[config.mk]
export PLATFORM = ihp-sg13g2
export DESIGN_NAME = ex_mem_reg
export DESIGN_NICKNAME = d
export VERILOG_FILES = /design/src/rtl/mips_defs.sv /design/src/rtl/ex_mem_reg_branch_adder.sv /design/src/rtl/ex_mem_reg.sv
export SDC_FILE = /design/constraint.sdc
export NUM_CORES = 1
export LEC_CHECK = 0
export BUFFER_PORTS_ARGS = -buffer_cell sg13g2_buf_2
export CAP_MARGIN = 20
export CORE_ASPECT_RATIO = 1.1
export CORE_MARGIN = 20
export CORE_UTILIZATION = 35
export DETAILED_ROUTE_END_ITERATION = 10
export PLACE_DENSITY_LB_ADDON = 0.25
export SLEW_MARGIN = 20
export SYNTH_ARGS = -nofsm -noshare
export SYNTH_HDL_FRONTEND = slang
export SYNTH_SLANG_ARGS = --single-unit
export TNS_END_PERCENT = 5
[constraint.sdc]
create_clock -name clk -period 3.8 [get_ports clk]
set_clock_uncertainty 0.1 [all_clocks]
set_input_delay 0.76 -clock clk [delete_from_list [all_inputs] [get_ports clk]]
set_output_delay 0.76 -clock clk [all_outputs]
set_load 0.03 [all_outputs]
[src/rtl/mips_defs.sv]
// ---------------------------------------------------------------------------
// Module : mips_defs (package)
// Shared datapath widths, ALU select encodings and the MEM/WB control bundle.
// Rev    : 1.0
// ---------------------------------------------------------------------------
`default_nettype none

package mips_defs;

    localparam int DW = 32;
    localparam int RW = 5;

    typedef enum logic [3:0] {
        ALU_AND = 4'd0,
        ALU_OR  = 4'd1,
        ALU_ADD = 4'd2,
        ALU_SUB = 4'd6
    } alu_sel_e;

    // Control bits carried from EX into MEM/WB.
    typedef struct packed {
        logic reg_write;
        logic mem_to_reg;
        logic mem_read;
        logic mem_write;
        logic branch;
    } ctl_t;

    localparam ctl_t CTL_NOP = '0;

    // A bundle belonging to a non-instruction must never assert anything.
    function automatic ctl_t ctl_qualify(input ctl_t c, input logic v);
        return v ? c : CTL_NOP;
    endfunction

endpackage

`default_nettype wire

[src/rtl/ex_mem_reg_branch_adder.sv]
// ---------------------------------------------------------------------------
// Module : branch_adder
// Branch target = pc_plus4 + (imm << 2), wrapping at W bits.
// Rev    : 1.0
// ---------------------------------------------------------------------------
`default_nettype none

module branch_adder #(
    parameter int W = 32
) (
    input  logic [W-1:0] pc_plus4,
    input  logic [W-1:0] imm,
    output logic [W-1:0] target
);

    logic [W-1:0] imm_x4;

    assign imm_x4 = imm << 2;
    assign target = pc_plus4 + imm_x4;

endmodule

`default_nettype wire

[src/rtl/ex_mem_reg.sv]
// ---------------------------------------------------------------------------
// Module : ex_mem_reg
// EX/MEM pipeline register with stall/flush and MEM-stage branch resolution.
// Optional BNE support is enabled by defining EX_MEM_BNE_EN.
// Rev    : 1.0
// ---------------------------------------------------------------------------
`default_nettype none

module ex_mem_reg #(
    parameter int DW = mips_defs::DW,
    parameter int RW = mips_defs::RW
) (
    input  logic          clk,
    input  logic          rst,
    input  logic          stall,
    input  logic          flush,
    input  logic          valid_i,
    input  logic [DW-1:0] alu_res_i,
    input  logic          zero_i,
    input  logic [DW-1:0] rt_data_i,
    input  logic [DW-1:0] pc_plus4_i,
    input  logic [DW-1:0] imm_i,
    input  logic [RW-1:0] wr_reg_i,
    input  logic          reg_write_i,
    input  logic          mem_read_i,
    input  logic          mem_write_i,
    input  logic          mem_to_reg_i,
    input  logic          branch_i,
`ifdef EX_MEM_BNE_EN
    input  logic          branch_ne_i,
`endif
    output logic          valid_o,
    output logic [DW-1:0] alu_res_o,
    output logic [DW-1:0] rt_data_o,
    output logic [DW-1:0] br_target_o,
    output logic          zero_o,
    output logic [RW-1:0] wr_reg_o,
    output logic          reg_write_o,
    output logic          mem_read_o,
    output logic          mem_write_o,
    output logic          mem_to_reg_o,
    output logic          pc_src
);

    import mips_defs::*;

    ctl_t          ctl_in;
    ctl_t          ctl_q;
    ctl_t          ctl_out;
    logic          valid_q;
    logic          zero_q;
    logic [DW-1:0] alu_q;
    logic [DW-1:0] rt_q;
    logic [DW-1:0] br_q;
    logic [DW-1:0] br_sum;
    logic [RW-1:0] wr_q;

    always_comb begin
        ctl_in            = CTL_NOP;
        ctl_in.reg_write  = reg_write_i;
        ctl_in.mem_to_reg = mem_to_reg_i;
        ctl_in.mem_read   = mem_read_i;
        ctl_in.mem_write  = mem_write_i;
        ctl_in.branch     = branch_i;
    end

    branch_adder #(
        .W (DW)
    ) u_branch_adder (
        .pc_plus4 (pc_plus4_i),
        .imm      (imm_i),
        .target   (br_sum)
    );

    // Flush outranks stall so the hazard unit can kill a held instruction.
    always_ff @(posedge clk or posedge rst) begin
        if (rst) begin
            valid_q <= 1'b0;
            ctl_q   <= CTL_NOP;
            zero_q  <= 1'b0;
            alu_q   <= '0;
            rt_q    <= '0;
            br_q    <= '0;
            wr_q    <= '0;
        end else if (flush) begin
            valid_q <= 1'b0;
            ctl_q   <= CTL_NOP;
            zero_q  <= 1'b0;
            alu_q   <= '0;
            rt_q    <= '0;
            br_q    <= '0;
            wr_q    <= '0;
        end else if (!stall) begin
            valid_q <= valid_i;
            ctl_q   <= ctl_qualify(ctl_in, valid_i);
            zero_q  <= zero_i;
            alu_q   <= alu_res_i;
            rt_q    <= rt_data_i;
            br_q    <= br_sum;
            wr_q    <= wr_reg_i;
        end
    end

`ifdef EX_MEM_BNE_EN
    logic bne_q;

    always_ff @(posedge clk or posedge rst) begin
        if (rst) begin
            bne_q <= 1'b0;
        end else if (flush) begin
            bne_q <= 1'b0;
        end else if (!stall) begin
            bne_q <= branch_ne_i & valid_i;
        end
    end

    assign pc_src = valid_q & ((ctl_q.branch & zero_q) | (bne_q & ~zero_q));
`else
    assign pc_src = valid_q & ctl_q.branch & zero_q;
`endif

    assign ctl_out      = ctl_qualify(ctl_q, valid_q);
    assign valid_o      = valid_q;
    assign alu_res_o    = alu_q;
    assign rt_data_o    = rt_q;
    assign br_target_o  = br_q;
    assign zero_o       = zero_q;
    assign wr_reg_o     = wr_q;
    assign reg_write_o  = ctl_out.reg_write;
    assign mem_read_o   = ctl_out.mem_read;
    assign mem_write_o  = ctl_out.mem_write;
    assign mem_to_reg_o = ctl_out.mem_to_reg;

endmodule

`default_nettype wire
==> results.sh, run 1 <==
export IMPL_status="complete, but fails checks"
export IMPL_violations="max-fanout violations"
export IMPL_path_max_fanout=6
export IMPL_cts_buffer_depth=2
export IMPL_area_delta_synth_final_pct=28.91
export IMPL_ys_warn_count=1
export IMPL_ir_drop_mv=5.207
export IMPL_nets=1160
export IMPL_grt_remaining_overflow=0
export IMPL_cts_root_buf="buf_8"
export IMPL_cpMaxStageDelayCell="a221oi_1"
export IMPL_yosys_register_bits=108
export IMPL_max_slew_margin_rel_pct=86.29
export IMPL_endpoint="br_target_o[31]"
export IMPL_grt_first_pass_wirelength_mm=41.80
export IMPL_drt_pass1_iterations=4
export IMPL_place_area_um2=13140
export IMPL_finalMaxSlewViolations=0
export IMPL_antenna_left=0
export IMPL_rows=48
export IMPL_ctsHoldBuffers=0
export IMPL_cts_resized=0
export IMPL_htreeDepth=4
export IMPL_power_density_nw_per_um2=218.0
export IMPL_worst_path_buf_inv=2
export IMPL_grt_util_all_layers_pct=7.870
export IMPL_ys_flop_type="dfrbpq_1"
export IMPL_avgSynthCellArea_um2=14.85
export IMPL_cp_arrival_ns=2.62
export IMPL_io_buffers=249
export IMPL_end_kind="flop"
export IMPL_synth_nets=871
export IMPL_grt_pass1_vias=6060
export IMPL_io_pins=252
export IMPL_wl_per_cell_um=27.28
export IMPL_critical_path_class="primary input to flop"
export IMPL_num_antenna_cells=0
export IMPL_grt_max_degree=17
export IMPL_final_common_cell="buf_2"
export IMPL_reg2reg_to="valid_o"
export IMPL_place_gp_congestion=0.5335
export IMPL_n_fill_cell=1909
export IMPL_dp_hpwl_mm=23.10
export IMPL_remaining_drc_errors=0
export IMPL_final_cell_mix="250 x buf_2, 200 x nand2_1, 113 x a21oi_1"
export IMPL_p_leak_nw=1091
export IMPL_crit_chain="buf_2 -> buf_1 -> nor3_1 -> o21ai_1 -> o21ai_1 -> a221oi_1 -> nand3_1 -> nand3_1 -> nand3_1 -> o21ai_1 -> a221oi_1 -> o21ai_1 -> nand4_1 -> nand3_1"
export IMPL_drt_iter0_markers=194
export IMPL_finalSetupViolations=0
export IMPL_taps=0
export IMPL_cts_tree="built"
export IMPL_path_clk_slew_ns=0.03
export IMPL_cts_sinks=108
export IMPL_vias=5699
export IMPL_cp_startpoint="pc_plus4_i[12]"
export IMPL_antenna_found_initial=0
export IMPL_synth_cell_types=28
export IMPL_reg2reg_depth=2
export IMPL_drive_gt1_share_pct=26.33
export IMPL_rsz0062_at_grt="no"
export IMPL_r2r_start="valid_o"
export IMPL_core_um2=30310
export IMPL_tightestPinTransition_ns=0.3437
export IMPL_drv_fanout=1
export IMPL_max_stage_delay_ns=0.32
export IMPL_cp_num_cells=14
export IMPL_die_area_um2=46500
export IMPL_multi_input_area_um2=4997
export IMPL_clock_latency_ns=0.29
export IMPL_routed_via_density=5.598
export IMPL_post_cts_setup_buffers=0
export IMPL_r2r_slack_ns=3.14
export IMPL_fin_crit_ns=2.547
export IMPL_final_setup_tns_ns=0
export IMPL_syn_inst=727
export IMPL_die_x_um=207.4
export IMPL_hp_class="flop to flop"
export IMPL_wl_mm=27.77
export IMPL_worst_ep_required_time_ns=3.87
export IMPL_drv_cap=0
export IMPL_netlist_area_um2=10790
export IMPL_worstSetupStartpointType="primary input"
export IMPL_seq_area_frac_synth_pct=49.02
export IMPL_period_share_pct=67.03
export IMPL_final_area_um2=13910
export IMPL_holdWs_ns=0.1918
export IMPL_hold_viol_final=0
export IMPL_fin_util_pct=45.91
export IMPL_fmax_mhz=392.6
export IMPL_die_y_um=224.2
export IMPL_critPathTopFamily="compound AO/OA/AOI/OAI gates"
export IMPL_regArea_um2=5291
export IMPL_cts_buffers=17
export IMPL_start_util_pct=35.61
-- cells in the mapped netlist, types with 2 or more instances --
cell type	number	share of area (%)
a21o_1	7	0.82
a21oi_1	113	9.5
a221oi_1	5	0.67
a22oi_1	11	1.1
and2_1	19	1.6
and3_1	4	0.47
and4_1	2	0.27
buf_1	41	2.8
buf_2	4	0.34
buf_8	3	0.66
dfrbpq_1	108	49
inv_1	16	0.81
nand2_1	200	13
nand2b_1	5	0.42
nand3_1	21	1.8
nand3b_1	2	0.24
nand4_1	2	0.20
nor2_1	44	3.0
nor2b_1	9	0.76
nor3_1	8	0.67
nor4_1	5	0.50
o21ai_1	35	2.9
or2_1	7	0.59
xnor2_1	37	5.0
xor2_1	16	2.2
-- flip-flops by register name, indices dropped and copies added, names as in the netlist --
register     count
wr_reg_o         5
ctl_q            5
rt_data_o       32
br_target_o     32
zero_o           1
alu_res_o       32
valid_o          1
-- layer usage --
metal   part of all wire [%]  vias up  routed length [um]  global-route usage [%]
Metal1                     -     3071                   -                       -
Metal3                    47       29               13110                   13.29
Metal5                  0.23        -                  64                       0
Metal4                  0.20        4                  55                       0
Metal2                    52     2595               14540                   18.67
-- worst min-delay path by stage --
stage / start / to / slack, ns / depth (start not counted)
floorplan: ctl_q[1] / ctl_q[1] / 0.20 / 2
global placement: rt_data_o[27] / rt_data_o[27] / 0.18 / 2
detailed placement: rt_data_o[7] / rt_data_o[7] / 0.19 / 2
CTS: rt_data_o[7] / rt_data_o[7] / 0.20 / 2
global route: br_target_o[6] / br_target_o[6] / 0.21 / 2
finish: rt_data_o[18] / rt_data_o[18] / 0.19 / 2
-- final cells by class --
type                       count  area share (%)
clock buffer                  17           5.385
clock inverter                 4          0.1565
inverter                      16          0.6259
multi-input combinational    554           35.91
sequential                   108           38.02
timing repair buffer         319           19.90
-- worst register-to-register path, stage delays in order, from the launching register on --
cell	delay, ns
dfrbpq_1	0.28
nand2_1	0.08
a21oi_1	0.07
-- cell families (layout without fill, tap and decap cells) --
kind of cell / Yosys count / after routing / synth area share, %
AOI/OAI and AO/OA: 171 / 171 / 15.04
DFF: 108 / 108 / 49.02
xor gates and xnor gates: 53 / 53 / 7.128
and+or+nand+nor: 330 / 330 / 24.12
buffers and inverters: 65 / 356 / 4.690
-- through the flow --
step	std cells	power, mW	worst slack, ns
5_1_grt	1018	3.144	1.116
3_3_place_gp	997	2.085	0.9826
2_1_floorplan	727	1.919	0.8769
6_report	1018	3.034	1.253
4_1_cts	1018	3.060	1.275
3_5_place_dp	997	2.088	0.9619
-- report_power, final --
group / internal, mW / switching (mW)
logic: 0.165 / 0.257
clock network: 0.633 / 0.330
registers: 1.62 / 0.0237
Power figures use the tool's default switching activity.
==> inputs of run 2 (changes only) <==
clock period = 2.4 ns   (was 3.8 ns; I/O delays follow)
==> results.sh, run 2 (synthesis results as in run 1) <==
export IMPL_drt_pass1_iterations=4
export IMPL_grt_util_all_layers_pct=7.759
export IMPL_hold_viol_final=0
export IMPL_htreeDepth=4
export IMPL_final_cell_mix="251 x buf_2, 200 x nand2_1, 113 x a21oi_1"
export IMPL_p_int_mw=3.843
export IMPL_place_inst=1011
export IMPL_rows=48
export IMPL_io_pins=252
export IMPL_nets=1174
export IMPL_finalMaxSlewViolations=0
export IMPL_core_um2=30310
export IMPL_status="complete, but fails checks"
export IMPL_drv_fanout=1
export IMPL_grt_max_degree=17
export IMPL_cts_tree="built"
export IMPL_rsz0062_at_grt="no"
export IMPL_die_area_um2=46500
export IMPL_final_common_cell="buf_2"
export IMPL_antenna_left=0
export IMPL_n_fill_cell=1889
export IMPL_area_delta_synth_final_pct=29.89
export IMPL_grt_pass1_vias=6081
export IMPL_clock_latency_ns=0.30
export IMPL_num_antenna_cells=0
export IMPL_worstSetupStartpointType="primary input"
export IMPL_antenna_found_initial=0
export IMPL_dp_slack_ns=-0.07546
export IMPL_grt_first_pass_wirelength_mm=40.95
export IMPL_drt_iter0_markers=202
export IMPL_stdcell_count=1032
export IMPL_comb_power_share_pct=14.1
export IMPL_final_setup_tns_ns=0
export IMPL_p_sw_share_pct=20.07
export IMPL_ir_drop_mv=6.069
export IMPL_finalSetupViolations=0
export IMPL_drv_cap=0
export IMPL_vias=5769
export IMPL_period_share_pct=89.85
export IMPL_violations="max-fanout violations"
export IMPL_post_cts_setup_buffers=0
export IMPL_cts_root_buf="buf_8"
export IMPL_routed_via_density=5.590
export IMPL_cts_buffers=17
export IMPL_cp_arrival_ns=2.24
export IMPL_critical_path_class="primary input to flop"
export IMPL_die_y_um=224.2
export IMPL_grt_remaining_overflow=0
export IMPL_wl_per_cell_um=26.69
export IMPL_end_kind="flop"
export IMPL_wl_mm=27.55
export IMPL_path_clk_slew_ns=0.03
export IMPL_fmax_mhz=463.7
export IMPL_max_stage_delay_ns=0.18
export IMPL_p_clk_share_pct=31.7
export IMPL_crit_chain="buf_2 -> a22oi_1 -> o21ai_1 -> a22oi_1 -> o21ai_1 -> a21oi_1 -> a21oi_1 -> nor3_1 -> o21ai_1 -> o21ai_1 -> and4_1 -> and3_1 -> nand3b_1"
export IMPL_place_gp_congestion=0.5570
export IMPL_seq_power_share_pct=54.2
export IMPL_tightestPinTransition_ns=0.3223
export IMPL_max_slew_margin_rel_pct=87.15
export IMPL_path_max_fanout=5
export IMPL_crit_path_frequent_cell="o21ai_1"
export IMPL_worst_ep_required_time_ns=2.48
export IMPL_taps=0
export IMPL_cts_resized=0
export IMPL_fin_crit_ns=2.157
export IMPL_power_density_nw_per_um2=343.0
export IMPL_ctsHoldBuffers=0
export IMPL_start_util_pct=35.61
export IMPL_cts_sinks=108
export IMPL_setup_slack_ns=0.2435
export IMPL_io_buffers=249
export IMPL_hp_class="flop to flop"
export IMPL_die_x_um=207.4
export IMPL_p_sw_uw=965.1
export IMPL_power_mw=4.809
export IMPL_fin_util_pct=46.26
export IMPL_dp_hpwl_mm=23.11
export IMPL_cpMaxStageDelayCell="a22oi_1"
export IMPL_p_leak_nw=1087
export IMPL_drive_gt1_share_pct=26.16
export IMPL_cts_buffer_depth=2
export IMPL_remaining_drc_errors=0
==> run 2: cell types whose count changed in the layout (fill, tap and decap cells not counted), sizes merged <==
cell and change:
buf +14
==> run 2: power by group through the flow <==
| stage | combinational (mW) | clock, mW | sequential [mW] |
|---|---|---|---|
| global route | 0.744 | 1.63 | 2.62 |
| global placement | 0.678 | 0 | 2.63 |
| detailed placement | 0.681 | 0 | 2.63 |
| finish | 0.677 | 1.52 | 2.61 |
| CTS | 0.683 | 1.56 | 2.61 |
| floorplan | 0.303 | 0 | 2.73 |
==> run 2: worst paths after layout <==
path                          startpoint  depth (start not counted)               to  slack, ns
max                        pc_plus4_i[3]                         13  br_target_o[14]       0.24
min reg2reg                 alu_res_o[0]                          2     alu_res_o[0]       0.19
max reg2reg                      valid_o                          2          valid_o       1.80
min in group asynchronous            rst                          2    rt_data_o[24]       0.34
max in group asynchronous            rst                          4   br_target_o[2]       1.32
min                         alu_res_o[0]                          2     alu_res_o[0]       0.19
==> run 2: layout make-up <==
type	instances	area [um^2]	share of cell area [%]
Timing Repair Buffer	333	2872	20.49
Sequential cell	108	5291	37.74
Multi-Input combinational cell	554	4997	35.64
Clock buffer	17	749.3	5.345
Clock inverter	4	21.77	0.1553
Inverter	16	88.91	0.6341
==> run 2: per-stage QoR <==
step	hold WS [ns]	area, um^2
final	0.1910	14020
after floorplan	0.1959	10800
after detailed placement	0.1861	13250
after CTS	0.1950	14020
after global placement	0.1809	13250
after global routing	0.2044	14020
==> run 2: per-layer routing <==
layer | share of wire (%) | up-vias | wire, um | GRT usage [%]
Metal1 | - | 3097 | - | -
Metal2 | 51 | 2640 | 13920 | 17.90
Metal5 | 0.19 | - | 51 | 0
Metal3 | 49 | 30 | 13390 | 13.51
Metal4 | 0.67 | 2 | 185 | 0
==> run 2: critical path: cells and delay by family <==
kind	cells	cell delay (ns)
AO/OA/AOI/OAI	8	1.19
buffers and inverters	1	0.07
AND/OR/NAND/NOR	4	0.48
==> inputs of run 3 (changes only) <==
==> constraint.sdc (replaced) <==
create_clock -name clk -period 2.4 [get_ports clk]
set_clock_uncertainty 0.1 [all_clocks]
set_input_delay 0.36 -clock clk [delete_from_list [all_inputs] [get_ports clk]]
set_output_delay 0.36 -clock clk [all_outputs]
set_load 0.03 [all_outputs]
==> results.sh, run 3 (synthesis results as in run 1) <==
export IMPL_cp_arrival_ns=2.14
export IMPL_critical_path_class="primary input to flop"
export IMPL_status="complete, but fails checks"
export IMPL_end_kind="flop"
export IMPL_ctsHoldBuffers=0
export IMPL_drv_cap=0
export IMPL_path_max_fanout=4
export IMPL_rows=48
export IMPL_violations="max-fanout violations"
export IMPL_hold_viol_final=0
export IMPL_core_um2=30310
export IMPL_dp_hpwl_mm=23.16
export IMPL_remaining_drc_errors=0
export IMPL_worst_ep_required_time_ns=2.47
export IMPL_antenna_left=0
export IMPL_wl_per_cell_um=27.32
export IMPL_hp_class="primary input to flop"
export IMPL_hp_start="alu_res_i[0]"
export IMPL_drt_iter0_markers=211
export IMPL_finalSetupViolations=0
export IMPL_cts_buffer_depth=2
export IMPL_cts_sinks=108
export IMPL_grt_util_all_layers_pct=7.843
export IMPL_die_y_um=224.2
export IMPL_io_buffers=249
export IMPL_max_slew_margin_rel_pct=86.06
export IMPL_tightestPinTransition_ns=0.3496
export IMPL_n_fill_cell=1894
export IMPL_final_cell_mix="252 x buf_2, 200 x nand2_1, 113 x a21oi_1"
export IMPL_place_area_um2=13150
export IMPL_cp_startpoint="imm_i[18]"
export IMPL_place_gp_congestion=0.5619
export IMPL_wl_mm=27.81
export IMPL_grt_pass1_vias=6043
export IMPL_dr_wl_metal3_mm=13.41
export IMPL_start_util_pct=35.61
export IMPL_die_x_um=207.4
export IMPL_grt_remaining_overflow=0
export IMPL_r2r_start="valid_o"
export IMPL_clock_latency_ns=0.30
export IMPL_drv_fanout=1
export IMPL_place_inst=997
export IMPL_regArea_um2=5291
export IMPL_drt_metal2_wl_mm=14.12
export IMPL_cts_buffers=17
export IMPL_grt_max_degree=17
export IMPL_p_leak_nw=1094
export IMPL_htreeDepth=4
export IMPL_io_pins=252
export IMPL_wl_metal4_um=278
export IMPL_cts_root_buf="buf_8"
export IMPL_final_common_cell="buf_2"
export IMPL_die_area_um2=46500
export IMPL_area_delta_synth_final_pct=28.96
export IMPL_stdcell_count=1018
export IMPL_taps=0
export IMPL_finalMaxSlewViolations=0
export IMPL_post_cts_setup_buffers=0
export IMPL_cts_resized=0
export IMPL_final_area_um2=13920
export IMPL_rsz0062_at_grt="no"
export IMPL_vias=5706
export IMPL_power_density_nw_per_um2=345.1
export IMPL_multi_input_area_um2=4997
export IMPL_drive_gt1_share_pct=26.62
export IMPL_period_share_pct=86.11
export IMPL_routed_via_density=5.605
export IMPL_num_antenna_cells=0
export IMPL_path_clk_slew_ns=0.03
export IMPL_ir_drop_mv=5.525
export IMPL_grt_first_pass_wirelength_mm=41.79
export IMPL_worstSetupStartpointType="primary input"
export IMPL_fmax_mhz=483.9
export IMPL_final_setup_tns_ns=0
export IMPL_drt_pass1_iterations=4
export IMPL_fin_crit_ns=2.067
export IMPL_antenna_found_initial=0
export IMPL_cts_tree="built"
export IMPL_nets=1160
[run 3: cell count changes in the layout (fill, tap and decap cells not counted), sizes merged]
| cell | change |
|---|---|
| buf | -14 |
[run 3: area by class of cell]
cell class | instances | area share [%]
Clock inverter | 4 | 0.1564
Inverter | 16 | 0.6387
Multi-Input combinational cell | 554 | 35.90
Sequential cell | 108 | 38.01
Clock buffer | 17 | 5.383
Timing Repair Buffer | 319 | 19.92
[run 3: per-stage QoR]
step | setup slack [ns] | hold WS [ns] | power (mW) | util [%]
floorplan | 0.4498 | 0.1959 | 3.031 | -
global placement | 0.06127 | 0.1809 | 3.300 | 43.38
detailed placement | 0.04868 | 0.1849 | 3.306 | 43.38
CTS | 0.3544 | 0.1080 | 4.845 | 45.93
global route | 0.1405 | 0.1116 | 4.977 | 45.93
finish | 0.3334 | 0.1382 | 4.803 | 45.93
[run 3: worst paths after layout]
| path | to | slack [ns] | depth (start not counted) |
|---|---|---|---|
| worst max-delay path | br_target_o[31] | 0.33 | 14 |
| worst min-delay path | alu_res_o[0] | 0.14 | 3 |
| worst max register to register | valid_o | 1.78 | 2 |
| worst min register to register | alu_res_o[7] | 0.19 | 2 |
| max in group asynchronous | rt_data_o[20] | 1.44 | 4 |
| min in group asynchronous | alu_res_o[28] | 0.23 | 2 |
[run 3: routing by layer]
| layer | GRT usage, % | share of wire (%) |
|---|---|---|
| Metal2 | 18.62 | 51 |
| Metal3 | 13.23 | 48 |
| Metal4 | 0 | 1.0 |
| Metal5 | 0 | 0 |
[run 3: power breakdown]
part	internal [mW]	switching, mW	total [mW]
combinational	0.263	0.408	0.671
clock	1.00	0.520	1.52
sequential	2.57	0.0377	2.61
[run 3: worst max-delay path, stage by stage]
cell,delay [ns]
buf_2,0.08
xor2_1,0.15
nand2_1,0.09
nor4_1,0.31
nor2b_1,0.17
nand3_1,0.08
buf_1,0.15
nand3_1,0.07
nand3_1,0.11
o21ai_1,0.14
a221oi_1,0.08
o21ai_1,0.14
a21o_1,0.13
nand3_1,0.07
